$ cat src/rtl/arbiter_if.sv
// Bundle between the two producing slaves, master 0's FIFO side and the arbiter.
// The arbiter uses the master modport; the producers/FIFO side use the slave modport.
interface arbiter_if #(
  parameter int DW = 32
);
  logic          mstr0_cmplt;
  logic          fifo_full;

  logic [1:0]    slv0_mode;
  logic          slv0_data_valid;
  logic [7:0]    slv0_proc_valid;
  logic [DW-1:0] slv0_data;
  logic          slv0_ready;

  logic [1:0]    slv1_mode;
  logic          slv1_data_valid;
  logic [7:0]    slv1_proc_valid;
  logic [DW-1:0] slv1_data;
  logic          slv1_ready;

  logic [1:0]    slvx_mode;
  logic          slvx_data_valid;
  logic [7:0]    slvx_proc_val;
  logic [DW-1:0] slvx_data;

  modport master (
    input  mstr0_cmplt,
    input  fifo_full,
    input  slv0_mode,
    input  slv0_data_valid,
    input  slv0_proc_valid,
    input  slv0_data,
    output slv0_ready,
    input  slv1_mode,
    input  slv1_data_valid,
    input  slv1_proc_valid,
    input  slv1_data,
    output slv1_ready,
    output slvx_mode,
    output slvx_data_valid,
    output slvx_proc_val,
    output slvx_data
  );

  modport slave (
    output mstr0_cmplt,
    output fifo_full,
    output slv0_mode,
    output slv0_data_valid,
    output slv0_proc_valid,
    output slv0_data,
    input  slv0_ready,
    output slv1_mode,
    output slv1_data_valid,
    output slv1_proc_valid,
    output slv1_data,
    input  slv1_ready,
    input  slvx_mode,
    input  slvx_data_valid,
    input  slvx_proc_val,
    input  slvx_data
  );
endinterface

$ cat src/rtl/arbiter.sv
// Two-slave to one-master stream arbiter with registered beat forwarding.
// Define ARBITER_FIXED_PRI_EN for fixed priority (slave 0 wins); default is round-robin.
module arbiter #(
  parameter int DW = 32
) (
  input  logic      clk,
  input  logic      rst,
  arbiter_if.master bus
);

  typedef enum logic [1:0] {
    IDLE   = 2'd0,
    GRANT0 = 2'd1,
    GRANT1 = 2'd2
  } state_t;

  state_t state_reg;
  state_t state_next;

  // Slave-side signals gathered into index-able form so per-slave logic is uniform.
  logic [1:0]    valid_vec;
  logic [1:0]    granted_vec;
  logic [1:0]    ready_vec;
  logic [1:0]    xfer_vec;
  logic [1:0]    mode_arr [2];
  logic [7:0]    pv_arr   [2];
  logic [DW-1:0] data_arr [2];

  assign valid_vec   = {bus.slv1_data_valid, bus.slv0_data_valid};
  assign granted_vec = {state_reg == GRANT1, state_reg == GRANT0};
  assign mode_arr[0] = bus.slv0_mode;
  assign mode_arr[1] = bus.slv1_mode;
  assign pv_arr[0]   = bus.slv0_proc_valid;
  assign pv_arr[1]   = bus.slv1_proc_valid;
  assign data_arr[0] = bus.slv0_data;
  assign data_arr[1] = bus.slv1_data;

  // Completion kills ready immediately so no beat is taken on the release edge.
  generate
    for (genvar gi = 0; gi < 2; gi++) begin : g_port
      assign ready_vec[gi] = granted_vec[gi] & ~bus.fifo_full & ~bus.mstr0_cmplt;
      assign xfer_vec[gi]  = ready_vec[gi] & valid_vec[gi];
    end
  endgenerate

  assign bus.slv0_ready = ready_vec[0];
  assign bus.slv1_ready = ready_vec[1];

  // Slave picked when both request from IDLE.
  logic contend_pick;

`ifdef ARBITER_FIXED_PRI_EN
  assign contend_pick = 1'b0;
`else
  logic last_grant_reg;

  assign contend_pick = ~last_grant_reg;

  always_ff @(posedge clk) begin
    if (rst) begin
      last_grant_reg <= 1'b1;
    end else if (state_reg == IDLE && state_next != IDLE) begin
      last_grant_reg <= (state_next == GRANT1);
    end
  end
`endif

  always_ff @(posedge clk) begin
    if (rst) begin
      state_reg <= IDLE;
    end else begin
      state_reg <= state_next;
    end
  end

  always_comb begin
    state_next = state_reg;
    case (state_reg)
      IDLE: begin
        if (valid_vec == 2'b11) begin
          state_next = contend_pick ? GRANT1 : GRANT0;
        end else if (valid_vec[0]) begin
          state_next = GRANT0;
        end else if (valid_vec[1]) begin
          state_next = GRANT1;
        end
      end
      GRANT0: begin
        if (bus.mstr0_cmplt || !valid_vec[0]) begin
          state_next = IDLE;
        end
      end
      GRANT1: begin
        if (bus.mstr0_cmplt || !valid_vec[1]) begin
          state_next = IDLE;
        end
      end
      default: begin
        state_next = IDLE;
      end
    endcase
  end

  // At most one xfer bit can be set, so bit 1 alone selects the source.
  logic xfer_any;
  logic xfer_sel;

  assign xfer_any = |xfer_vec;
  assign xfer_sel = xfer_vec[1];

  logic [1:0]    slvx_mode_reg;
  logic          slvx_data_valid_reg;
  logic [7:0]    slvx_proc_val_reg;
  logic [DW-1:0] slvx_data_reg;

  always_ff @(posedge clk) begin
    if (rst) begin
      slvx_mode_reg       <= 2'b00;
      slvx_data_valid_reg <= 1'b0;
      slvx_proc_val_reg   <= 8'h00;
      slvx_data_reg       <= '0;
    end else begin
      slvx_data_valid_reg <= xfer_any;
      if (xfer_any) begin
        slvx_mode_reg     <= mode_arr[xfer_sel];
        slvx_proc_val_reg <= pv_arr[xfer_sel];
        slvx_data_reg     <= data_arr[xfer_sel];
      end
    end
  end

  assign bus.slvx_mode       = slvx_mode_reg;
  assign bus.slvx_data_valid = slvx_data_valid_reg;
  assign bus.slvx_proc_val   = slvx_proc_val_reg;
  assign bus.slvx_data       = slvx_data_reg;

endmodule

$ cat src/flat_wrapper.sv
// flat-port wrapper written by rule: the top's interface ports become plain ports
module arbiter_flat 
#(
  parameter int DW = 32
)
  (clk, rst, bus_mstr0_cmplt, bus_fifo_full, bus_slv0_mode, bus_slv0_data_valid, bus_slv0_proc_valid, bus_slv0_data, bus_slv0_ready, bus_slv1_mode, bus_slv1_data_valid, bus_slv1_proc_valid, bus_slv1_data, bus_slv1_ready, bus_slvx_mode, bus_slvx_data_valid, bus_slvx_proc_val, bus_slvx_data);
  arbiter_if #(.DW(DW)) bus_i ();
  input  logic clk;
  input  logic rst;
  input wire logic [$bits(bus_i.mstr0_cmplt)-1:0] bus_mstr0_cmplt;
  input wire logic [$bits(bus_i.fifo_full)-1:0] bus_fifo_full;
  input wire logic [$bits(bus_i.slv0_mode)-1:0] bus_slv0_mode;
  input wire logic [$bits(bus_i.slv0_data_valid)-1:0] bus_slv0_data_valid;
  input wire logic [$bits(bus_i.slv0_proc_valid)-1:0] bus_slv0_proc_valid;
  input wire logic [$bits(bus_i.slv0_data)-1:0] bus_slv0_data;
  output wire logic [$bits(bus_i.slv0_ready)-1:0] bus_slv0_ready;
  input wire logic [$bits(bus_i.slv1_mode)-1:0] bus_slv1_mode;
  input wire logic [$bits(bus_i.slv1_data_valid)-1:0] bus_slv1_data_valid;
  input wire logic [$bits(bus_i.slv1_proc_valid)-1:0] bus_slv1_proc_valid;
  input wire logic [$bits(bus_i.slv1_data)-1:0] bus_slv1_data;
  output wire logic [$bits(bus_i.slv1_ready)-1:0] bus_slv1_ready;
  output wire logic [$bits(bus_i.slvx_mode)-1:0] bus_slvx_mode;
  output wire logic [$bits(bus_i.slvx_data_valid)-1:0] bus_slvx_data_valid;
  output wire logic [$bits(bus_i.slvx_proc_val)-1:0] bus_slvx_proc_val;
  output wire logic [$bits(bus_i.slvx_data)-1:0] bus_slvx_data;
  assign bus_i.mstr0_cmplt = bus_mstr0_cmplt;
  assign bus_i.fifo_full = bus_fifo_full;
  assign bus_i.slv0_mode = bus_slv0_mode;
  assign bus_i.slv0_data_valid = bus_slv0_data_valid;
  assign bus_i.slv0_proc_valid = bus_slv0_proc_valid;
  assign bus_i.slv0_data = bus_slv0_data;
  assign bus_slv0_ready = bus_i.slv0_ready;
  assign bus_i.slv1_mode = bus_slv1_mode;
  assign bus_i.slv1_data_valid = bus_slv1_data_valid;
  assign bus_i.slv1_proc_valid = bus_slv1_proc_valid;
  assign bus_i.slv1_data = bus_slv1_data;
  assign bus_slv1_ready = bus_i.slv1_ready;
  assign bus_slvx_mode = bus_i.slvx_mode;
  assign bus_slvx_data_valid = bus_i.slvx_data_valid;
  assign bus_slvx_proc_val = bus_i.slvx_proc_val;
  assign bus_slvx_data = bus_i.slvx_data;
  arbiter #(.DW(DW)) u_core (.clk(clk), .rst(rst), .bus(bus_i));
endmodule
$ cat config.mk
export PLATFORM = ihp-sg13g2
export DESIGN_NAME = arbiter_flat
export DESIGN_NICKNAME = d
export VERILOG_FILES = /design/src/rtl/arbiter_if.sv /design/src/rtl/arbiter.sv /design/src/flat_wrapper.sv
export SDC_FILE = /design/constraint.sdc
export NUM_CORES = 1
export LEC_CHECK = 0
export BUFFER_PORTS_ARGS = -buffer_cell sg13g2_buf_2
export CAP_MARGIN = 0
export CORE_ASPECT_RATIO = 1.75
export CORE_MARGIN = 25
export CORE_UTILIZATION = 53
export CTS_CLUSTER_SIZE = 8
export DETAILED_ROUTE_END_ITERATION = 12
export GPL_ROUTABILITY_DRIVEN = 0
export HOLD_SLACK_MARGIN = 0.02
export PLACE_DENSITY = 0.86
export SYNTH_ARGS = -nofsm -noshare
export SYNTH_HDL_FRONTEND = slang
export SYNTH_SLANG_ARGS = --single-unit
$ cat constraint.sdc
create_clock -name clk -period 2.1 [get_ports clk]
set_clock_uncertainty 0.1 [all_clocks]
set_input_delay 0.21 -clock clk [delete_from_list [all_inputs] [get_ports clk]]
set_output_delay 0.21 -clock clk [all_outputs]
set_load 0.02 [all_outputs]
* Word-level counts from Yosys, hierarchy flattened
Index checks and enable logic that the tools add are counted.
** Storage, ports and cells
- Bits in registers :: 46
- Latch bits :: 0
- Bits in writable memories :: 0
- Bits in read-only memories :: 0
- Bits of input ports :: 90
- Output and inout bits :: 45
- Word-level logic and storage cells :: 44
- Memories :: 0
** Cells by class
- $add $sub $neg :: 0
- Multiply operators :: 0
- Divide/modulo/power cells :: 0
- $lt $le $gt $ge :: 1
- Equality and inequality tests :: 4
- Shifts and indexed selects :: 0
- Muxes and demuxes :: 16
- Bitwise operators :: 9
- Reductions and logical operators :: 8
** Operators by type and width (count)
- two-way mux 32 bit :: 3
- two-way mux 8 bit :: 3
- two-way mux 2 bit :: 9
- AND 1 bit :: 6
- == test 2 bit, second input constant :: 3
- one-hot mux 2 bit (3 select lines) :: 1
- == test 2 x 1 -> 1 bit, second input constant :: 1
- >= comparator 2 bit, second input constant :: 1
- logical NOT 1 bit :: 2
- logical NOT 2 bit :: 1
- logical OR 1 bit :: 2
- inverter 1 bit :: 2
- inverter 1 -> 2 bit :: 1
- nonzero test 2 bit :: 1
- OR reduction 2 bit :: 1
- logical AND 1 bit :: 1

* Depth between registers and ports, before layout
Gate-level depths: netlist of run 1.
- Word-level depth :: 8
- Mapped depth :: 7
- Mapped depth without buffers :: 4

* Worst setup path after synthesis of run 1
OpenSTA, ideal clock, no wires.
- Path kind :: input port to flip-flop
- Start :: input port bus_mstr0_cmplt
- End :: register u_core.slvx_data_reg[10] (netlist: u_core.bus.slvx_data[10])
- Library setup time :: 0.133 ns
- Data arrival time :: 0.827 ns
- Slack :: 1.040 ns
- Cell stages on the path :: 7
- Path buffers :: 3
- Cell sequence :: or2_1 > buf_4 > or3_2 > buf_8 > buf_8 > nor2_2 > nor4_2
** On the way
- Word-level cells in the longest chain between the ends :: 7
- Elaborated cells between the ends (all ways) :: 10
- Those cells by class :: 3 x mux; 6 x bitwise; 1 x reduce/logical
** RTL lines
- start, declared :: line flat_wrapper.sv:10 : input wire logic [$bits(bus_i.mstr0_cmplt)-1:0] bus_mstr0_cmplt;
- inverter 1 bit * :: line arbiter.sv:41 : assign ready_vec[gi] = granted_vec[gi] & ~bus.fifo_full & ~bus.mstr0_cmplt;
- AND 1 bit :: line arbiter.sv:41
- AND 1 bit :: line arbiter.sv:42 : assign xfer_vec[gi] = ready_vec[gi] & valid_vec[gi];
- inverter 1 -> 2 bit (not written as such) :: line arbiter.sv:127 : slvx_data_reg <= data_arr[xfer_sel];
- two-way mux 32 bit (not written as such) (3 in a row) :: line arbiter.sv:127
- end signal, assigned :: line arbiter.sv:127
- end, declared :: line arbiter.sv:114 : logic [DW-1:0] slvx_data_reg;
Mark *: on every way between the ends. The rest lies on a longest branch, timed or not. The select of a mux whose other input is x is not followed.
A chain may end at the register's enable or synchronous reset.

* Worst setup path after layout of run 1
- Start :: register u_core.state_reg[0]
- End :: register u_core.slvx_data_reg[24] (netlist: u_core.bus.slvx_data[24])
** On the way
- Word-level cells in the longest chain between the ends :: 8
- Elaborated cells between the ends (all ways) :: 13
- Those cells by class :: 2 x eq/ne; 3 x mux; 7 x bitwise; 1 x reduce/logical
** RTL lines
- start, declared :: line arbiter.sv:17 : state_t state_reg;
- start signal, assigned :: line arbiter.sv:72 : state_reg <= state_next;
- == test 2 bit :: line arbiter.sv:30 : assign granted_vec = {state_reg == GRANT1, state_reg == GRANT0};
- AND 1 bit (2 in a row) :: line arbiter.sv:41
- AND 1 bit :: line arbiter.sv:42
- inverter 1 -> 2 bit (not written as such) :: line arbiter.sv:127
- two-way mux 32 bit (not written as such) (3 in a row) :: line arbiter.sv:127
Several ways; a longest one is shown, not always the timed one. The select of a mux whose other input is x is not followed.

==> metrics.yaml, run 1 <==
power:
  vdd_drop_max_v: 0.002848
  power_w: 0.001743
  p_leak_nw: 175.6
  powerDensity_nw_per_um2: 274.9
clock_tree:
  cts_setup_buffers: 0
  cts.repair.resized: 0
  cts_tree: "done"
  clkTransAtPathRegs_ns: 0.04
  cts_buffers: 9
  cts-root-buf: "buf_4"
  clock_path_buffers: 2
  hold_buffers: 0
  clkSinkCount: 46
  clock_latency_ns: 0.23
  htreeDepth: 3
sta:
  fmax_mhz: 690.6
  slew_violations: 0
  fin_setup_tns_ns: 0
  finalHoldViolations: 0
  finalSetupViolCount: 0
  drv_fanout: 0
  worstMarginPinSlew_ns: 0.2698
  fin_crit_sh_pct: 68.96
  rsz0062_at_grt: "no"
  min_period_ns: 1.448
  relSlewSlack_pct: 89.24
setup_path:
  crit_path_end_kind: "flop"
  critPathArrivalTime_ns: 1.44
  critPathMaxFanout: 8
  critPathRequiredTime_ns: 2.09
  worstSetupStartpointType: "flop"
  crit_type: "flop to flop"
place:
  dpl.hpwl_mm: 10.63
  io_buffers: 134
  place_area_um2: 6200
final_layout:
  fillers: 434
  largest_reg_flops: 32
  mostFrequentLayoutCell: "buf_2"
  layout_common_cells: "134 x buf_2, 83 x nor2_1, 46 x dfrbpq_1, 46 x tiehi, 40 x nor2_2"
  layout.nets: 548
  diodes: 0
  finalInstanceArea_um2: 6341
  synthToLayoutAreaGrowth_pct: 31.94
  fin_util_pct: 73.30
  drive_above_1_share_pct: 49.13
synthesis:
  synth_seq_cells: 46
  synthCells: 260
  syn_area_um2: 4806
  synth_area_leaders: "dfrbpq_1 47%, nor4_2 18%, nor2_1 13%"
  ys_types: 24
  synth_area_leader_cell: "dfrbpq_1"
  yosys_warnings: 1
  yosysSeqAreaShare_pct: 46.89
  synth_top_cell_area_share_pct: 46.89
  synth_area_per_cell_um2: 18.49
global_routing:
  gr-total-overflow: 0
  antenna_found_initial: 0
  grt.total_usage_pct: 7.950
  grt_max_degree: 9
  grt_pass1_wl_mm: 17.80
  first_global_vias: 2364
drt:
  post_drt_wl_per_cell_um: 26.78
  drt_iter0_drc: 161
  drc: 0
  metal3_length_mm: 4.562
  num_vias: 2292
  drt_wl_total_mm: 12.27
  dr_wl_metal4_um: 318
  postRouteAntennaNets: 0
  drtPass1Iterations: 4
  wl_metal2_mm: 7.386
  viasPerCell: 5.004
floorplanning:
  start_util_pct: 55.56
  core-area_um2: 8651
  dieArea_um2: 21470
  taps: 0
  die_w_um: 122.0
  ioPinCount: 135
  die_y_um: 176.0
  rows: 32
outcome:
  outcome: "finished clean"
job:
  max-cap-violations: 0
min_path:
  hp-class: "primary input to flop"
## cell families (layout without fill, tap and decap cells)
kind of cell           Yosys count  count (layout)  share of synthesized area (%)
and+or+nand+nor                181             181                          43.19
DFF                             46              46                          46.89
other                            1              46                         0.1510
AOI/OAI and AO/OA               10              10                          2.075
buffers and inverters           22             175                          7.701
## metrics by stage
| step | cells | hold WS [ns] | worst slack, ns |
|---|---|---|---|
| 6_report | 458 | 0.06043 | 0.6519 |
| 5_1_grt | 458 | 0.04462 | 0.5607 |
| 4_1_cts | 458 | 0.05347 | 0.6686 |
| 3_5_place_dp | 447 | 0.2017 | 0.6590 |
| 3_3_place_gp | 447 | 0.1958 | 0.7114 |
| 2_1_floorplan | 305 | 0.1914 | 1.040 |
## worst max-delay path, stage by stage, from the launching register on
cell      delay (ns)
dfrbpq_1        0.24
nand2b_1        0.12
or3_1           0.20
buf_1           0.21
buf_1           0.21
nor2_1          0.08
nor4_2          0.14
## power breakdown
group	switching (W)	internal (W)	total [W]
combinational	0.0000936	0.0000770	0.000171
clock	0.000187	0.000160	0.000347
sequential	0.0000103	0.00121	0.00123
total	0.000291	0.00145	0.00174
## synth_stat cells (all sizes together)
master       count
a21oi            6
a22oi            2
buf             17
dfrbpq          46
dlygate4sd2      3
inv              2
nand2            1
nand2b           6
nand3b           2
nor2           123
nor2b            1
nor3             5
nor4            40
o21ai            2
or2              1
or3              2
tiehi            1
## cell type report
type,count,area [um2],share of cell area [%]
clock inverters,2,10.89,0.1717
multi-input cells,191,2175,34.31
clock buffers,9,130.6,2.060
inverters,2,10.89,0.1717
repair buffers,162,1426,22.49
flip-flops and latches,46,2253,35.54
tie cells,46,333.8,5.265
## per-layer routing
| metal | global-route usage [%] | vias to the layer above | share of wire (%) |
|---|---|---|---|
| Metal4 | 0 | 0 | 2.6 |
| Metal1 | - | 1258 | - |
| Metal5 | 0 | - | 0 |
| Metal2 | 23.00 | 993 | 60 |
| Metal3 | 10.10 | 41 | 37 |
## worst paths after layout
kind,startpoint,to,slack (ns),cells past startpoint
worst max-delay path,u_core.state_reg[0],u_core.bus.slvx_data[24],0.65,6
worst min-delay path,rst,u_core.bus.slvx_data[2],0.06,2
worst max register to register,u_core.state_reg[0],u_core.bus.slvx_data[24],0.65,6
worst min register to register,u_core.bus.slvx_data[0],u_core.bus.slvx_data[0],0.22,2
Power figures use the tool's default switching activity.
==> run 2, diff against run 1 <==
CORE_UTILIZATION = 49   (was 53)
PLACE_DENSITY = 0.8   (was 0.86)
clock period = 1.4 ns   (was 2.1 ns; I/O delays follow)
==> metrics.yaml, run 2 (synthesis results as in run 1) <==
outcome:
  outcome: "finished clean"
setup_path:
  critPathMaxFanout: 8
  critPathArrivalTime_ns: 1.29
  crit_type: "primary input to flop"
  critPathRequiredTime_ns: 1.39
  r2r_cells: 6
  r2r-start: "u_core.state_reg[0]"
  r2r_setup_slack_ns: 0.13
  crit_path_end_kind: "flop"
  worstSetupStartpointType: "primary input"
  r2r-end: "u_core.bus.slvx_data[5]"
power:
  p_leak_nw: 192.5
  powerDensity_nw_per_um2: 366.7
  vdd_drop_max_v: 0.003709
drt:
  drt_iter0_drc: 212
  drt_wl_total_mm: 14.95
  num_vias: 2781
  post_drt_wl_per_cell_um: 28.20
  viasPerCell: 5.247
  drtPass1Iterations: 4
  drc: 0
  postRouteAntennaNets: 0
global_routing:
  grt_max_degree: 9
  grt.total_usage_pct: 8.758
  grt_pass1_wl_mm: 21.07
  top_usage_layer: "Metal2"
  grt_use_metal3_pct: 10.64
  first_global_vias: 2755
  metal2_usage_pct: 26.07
  gr-total-overflow: 0
  antenna_found_initial: 0
  grt_util_metal4_pct: 0.1419
sta:
  worstMarginPinSlew_ns: 0.2806
  fin_crit_sh_pct: 93.48
  finalHoldViolations: 0
  min_period_ns: 1.309
  fmax_mhz: 764.1
  relSlewSlack_pct: 88.81
  drv_fanout: 0
  rsz0062_at_grt: "no"
  slew_violations: 0
  fin_setup_tns_ns: 0
  finalSetupViolCount: 0
clock_tree:
  cts.repair.resized: 0
  cts-root-buf: "buf_4"
  clkSinkCount: 46
  clock_latency_ns: 0.23
  htreeDepth: 3
  clkTransAtPathRegs_ns: 0.04
  cts_buffers: 9
  clock_path_buffers: 2
  cts_tree: "done"
final_layout:
  drive_above_1_share_pct: 44.15
  largest_reg_flops: 32
  instances_no_fill: 530
  synthToLayoutAreaGrowth_pct: 56.40
  diodes: 0
  layout_common_cells: "141 x buf_2, 83 x nor2_1, 68 x dlygate4sd3_1, 46 x dfrbpq_1, 46 x tiehi"
  fin_util_pct: 78.61
  fillers: 377
  mostFrequentLayoutCell: "buf_2"
  layout.nets: 620
min_path:
  hp-start: "bus_slv0_proc_valid[6]"
  hold_depth: 3
  whs_endpoint: "u_core.bus.slvx_proc_val[6]"
  hp-class: "primary input to flop"
floorplanning:
  dieArea_um2: 22600
  ioPinCount: 135
  die_w_um: 124.9
  core-area_um2: 9562
  taps: 0
  die_y_um: 181.0
  rows: 34
  start_util_pct: 50.27
place:
  placed_cells: 451
  dpl.hpwl_mm: 10.61
  io_buffers: 134
job:
  max-cap-violations: 0
## run 2: per-layer routing
metal / wire length (um) / share of wire, %
Metal3: 5185 / 35
Metal2: 9356 / 63
Metal4: 406 / 2.7
Metal5: 0 / 0
## run 2: critical path, stage by stage
cell           delay (ns)
dlygate4sd3_1        0.34
buf_2                0.09
nand3b_1             0.11
a21oi_2              0.09
buf_2                0.15
buf_1                0.19
nor2_1               0.08
nor4_2               0.10
## run 2: metrics by stage
| stage | area, um2 | hold slack, ns | power (W) | setup WS (ns) |
|---|---|---|---|---|
| after floorplan | 5133 | 0.1524 | 0.001984 | 0.3916 |
| after global placement | 6265 | 0.1969 | 0.002112 | 0.1909 |
| after detailed placement | 6265 | 0.1989 | 0.002118 | 0.1665 |
| after CTS | 7354 | 0.02116 | 0.002740 | 0.1138 |
| after global routing | 7517 | 0.02150 | 0.002856 | 0.01319 |
| final | 7517 | 0.03159 | 0.002757 | 0.09130 |
## run 2: where the power goes
group | total (W) | switching (W) | internal [W]
combinational | 0.000389 | 0.000168 | 0.000221
sequential | 0.00184 | 0.0000166 | 0.00182
clock | 0.000530 | 0.000289 | 0.000241
## run 2: worst max-delay path by stage
stage | from | end | slack [ns] | depth (start not counted)
CTS | bus_slv1_data_valid | u_core.bus.slvx_data[17] | 0.11 | 8
floorplan | u_core.state_reg[1] | u_core.bus.slvx_data[10] | 0.39 | 5
global placement | u_core.state_reg[1] | u_core.bus.slvx_data[11] | 0.19 | 6
global route | bus_slv1_data_valid | u_core.bus.slvx_data[23] | 0.01 | 8
detailed placement | u_core.state_reg[0] | u_core.bus.slvx_data[10] | 0.17 | 6
finish | bus_slv1_data_valid | u_core.bus.slvx_data[17] | 0.09 | 8
## run 2: what timing repair did
| action | 4_1_cts | 5_1_grt |
|---|---|---|
| setup buffers | 0 | 0 |
| hold buffers | 58 | 10 |
| hold endpoints to repair | 43 | 10 |
## run 2: final cells by class
class                   instances  area, um2  area share, %
repair buffers                234       2602          34.61
flip-flops and latches         46       2253          29.98
multi-input cells             191       2175          28.94
tie cells                      46      333.8          4.441
clock buffers                   9      130.6          1.738
clock inverters                 2      10.89         0.1448
inverters                       2      10.89         0.1448
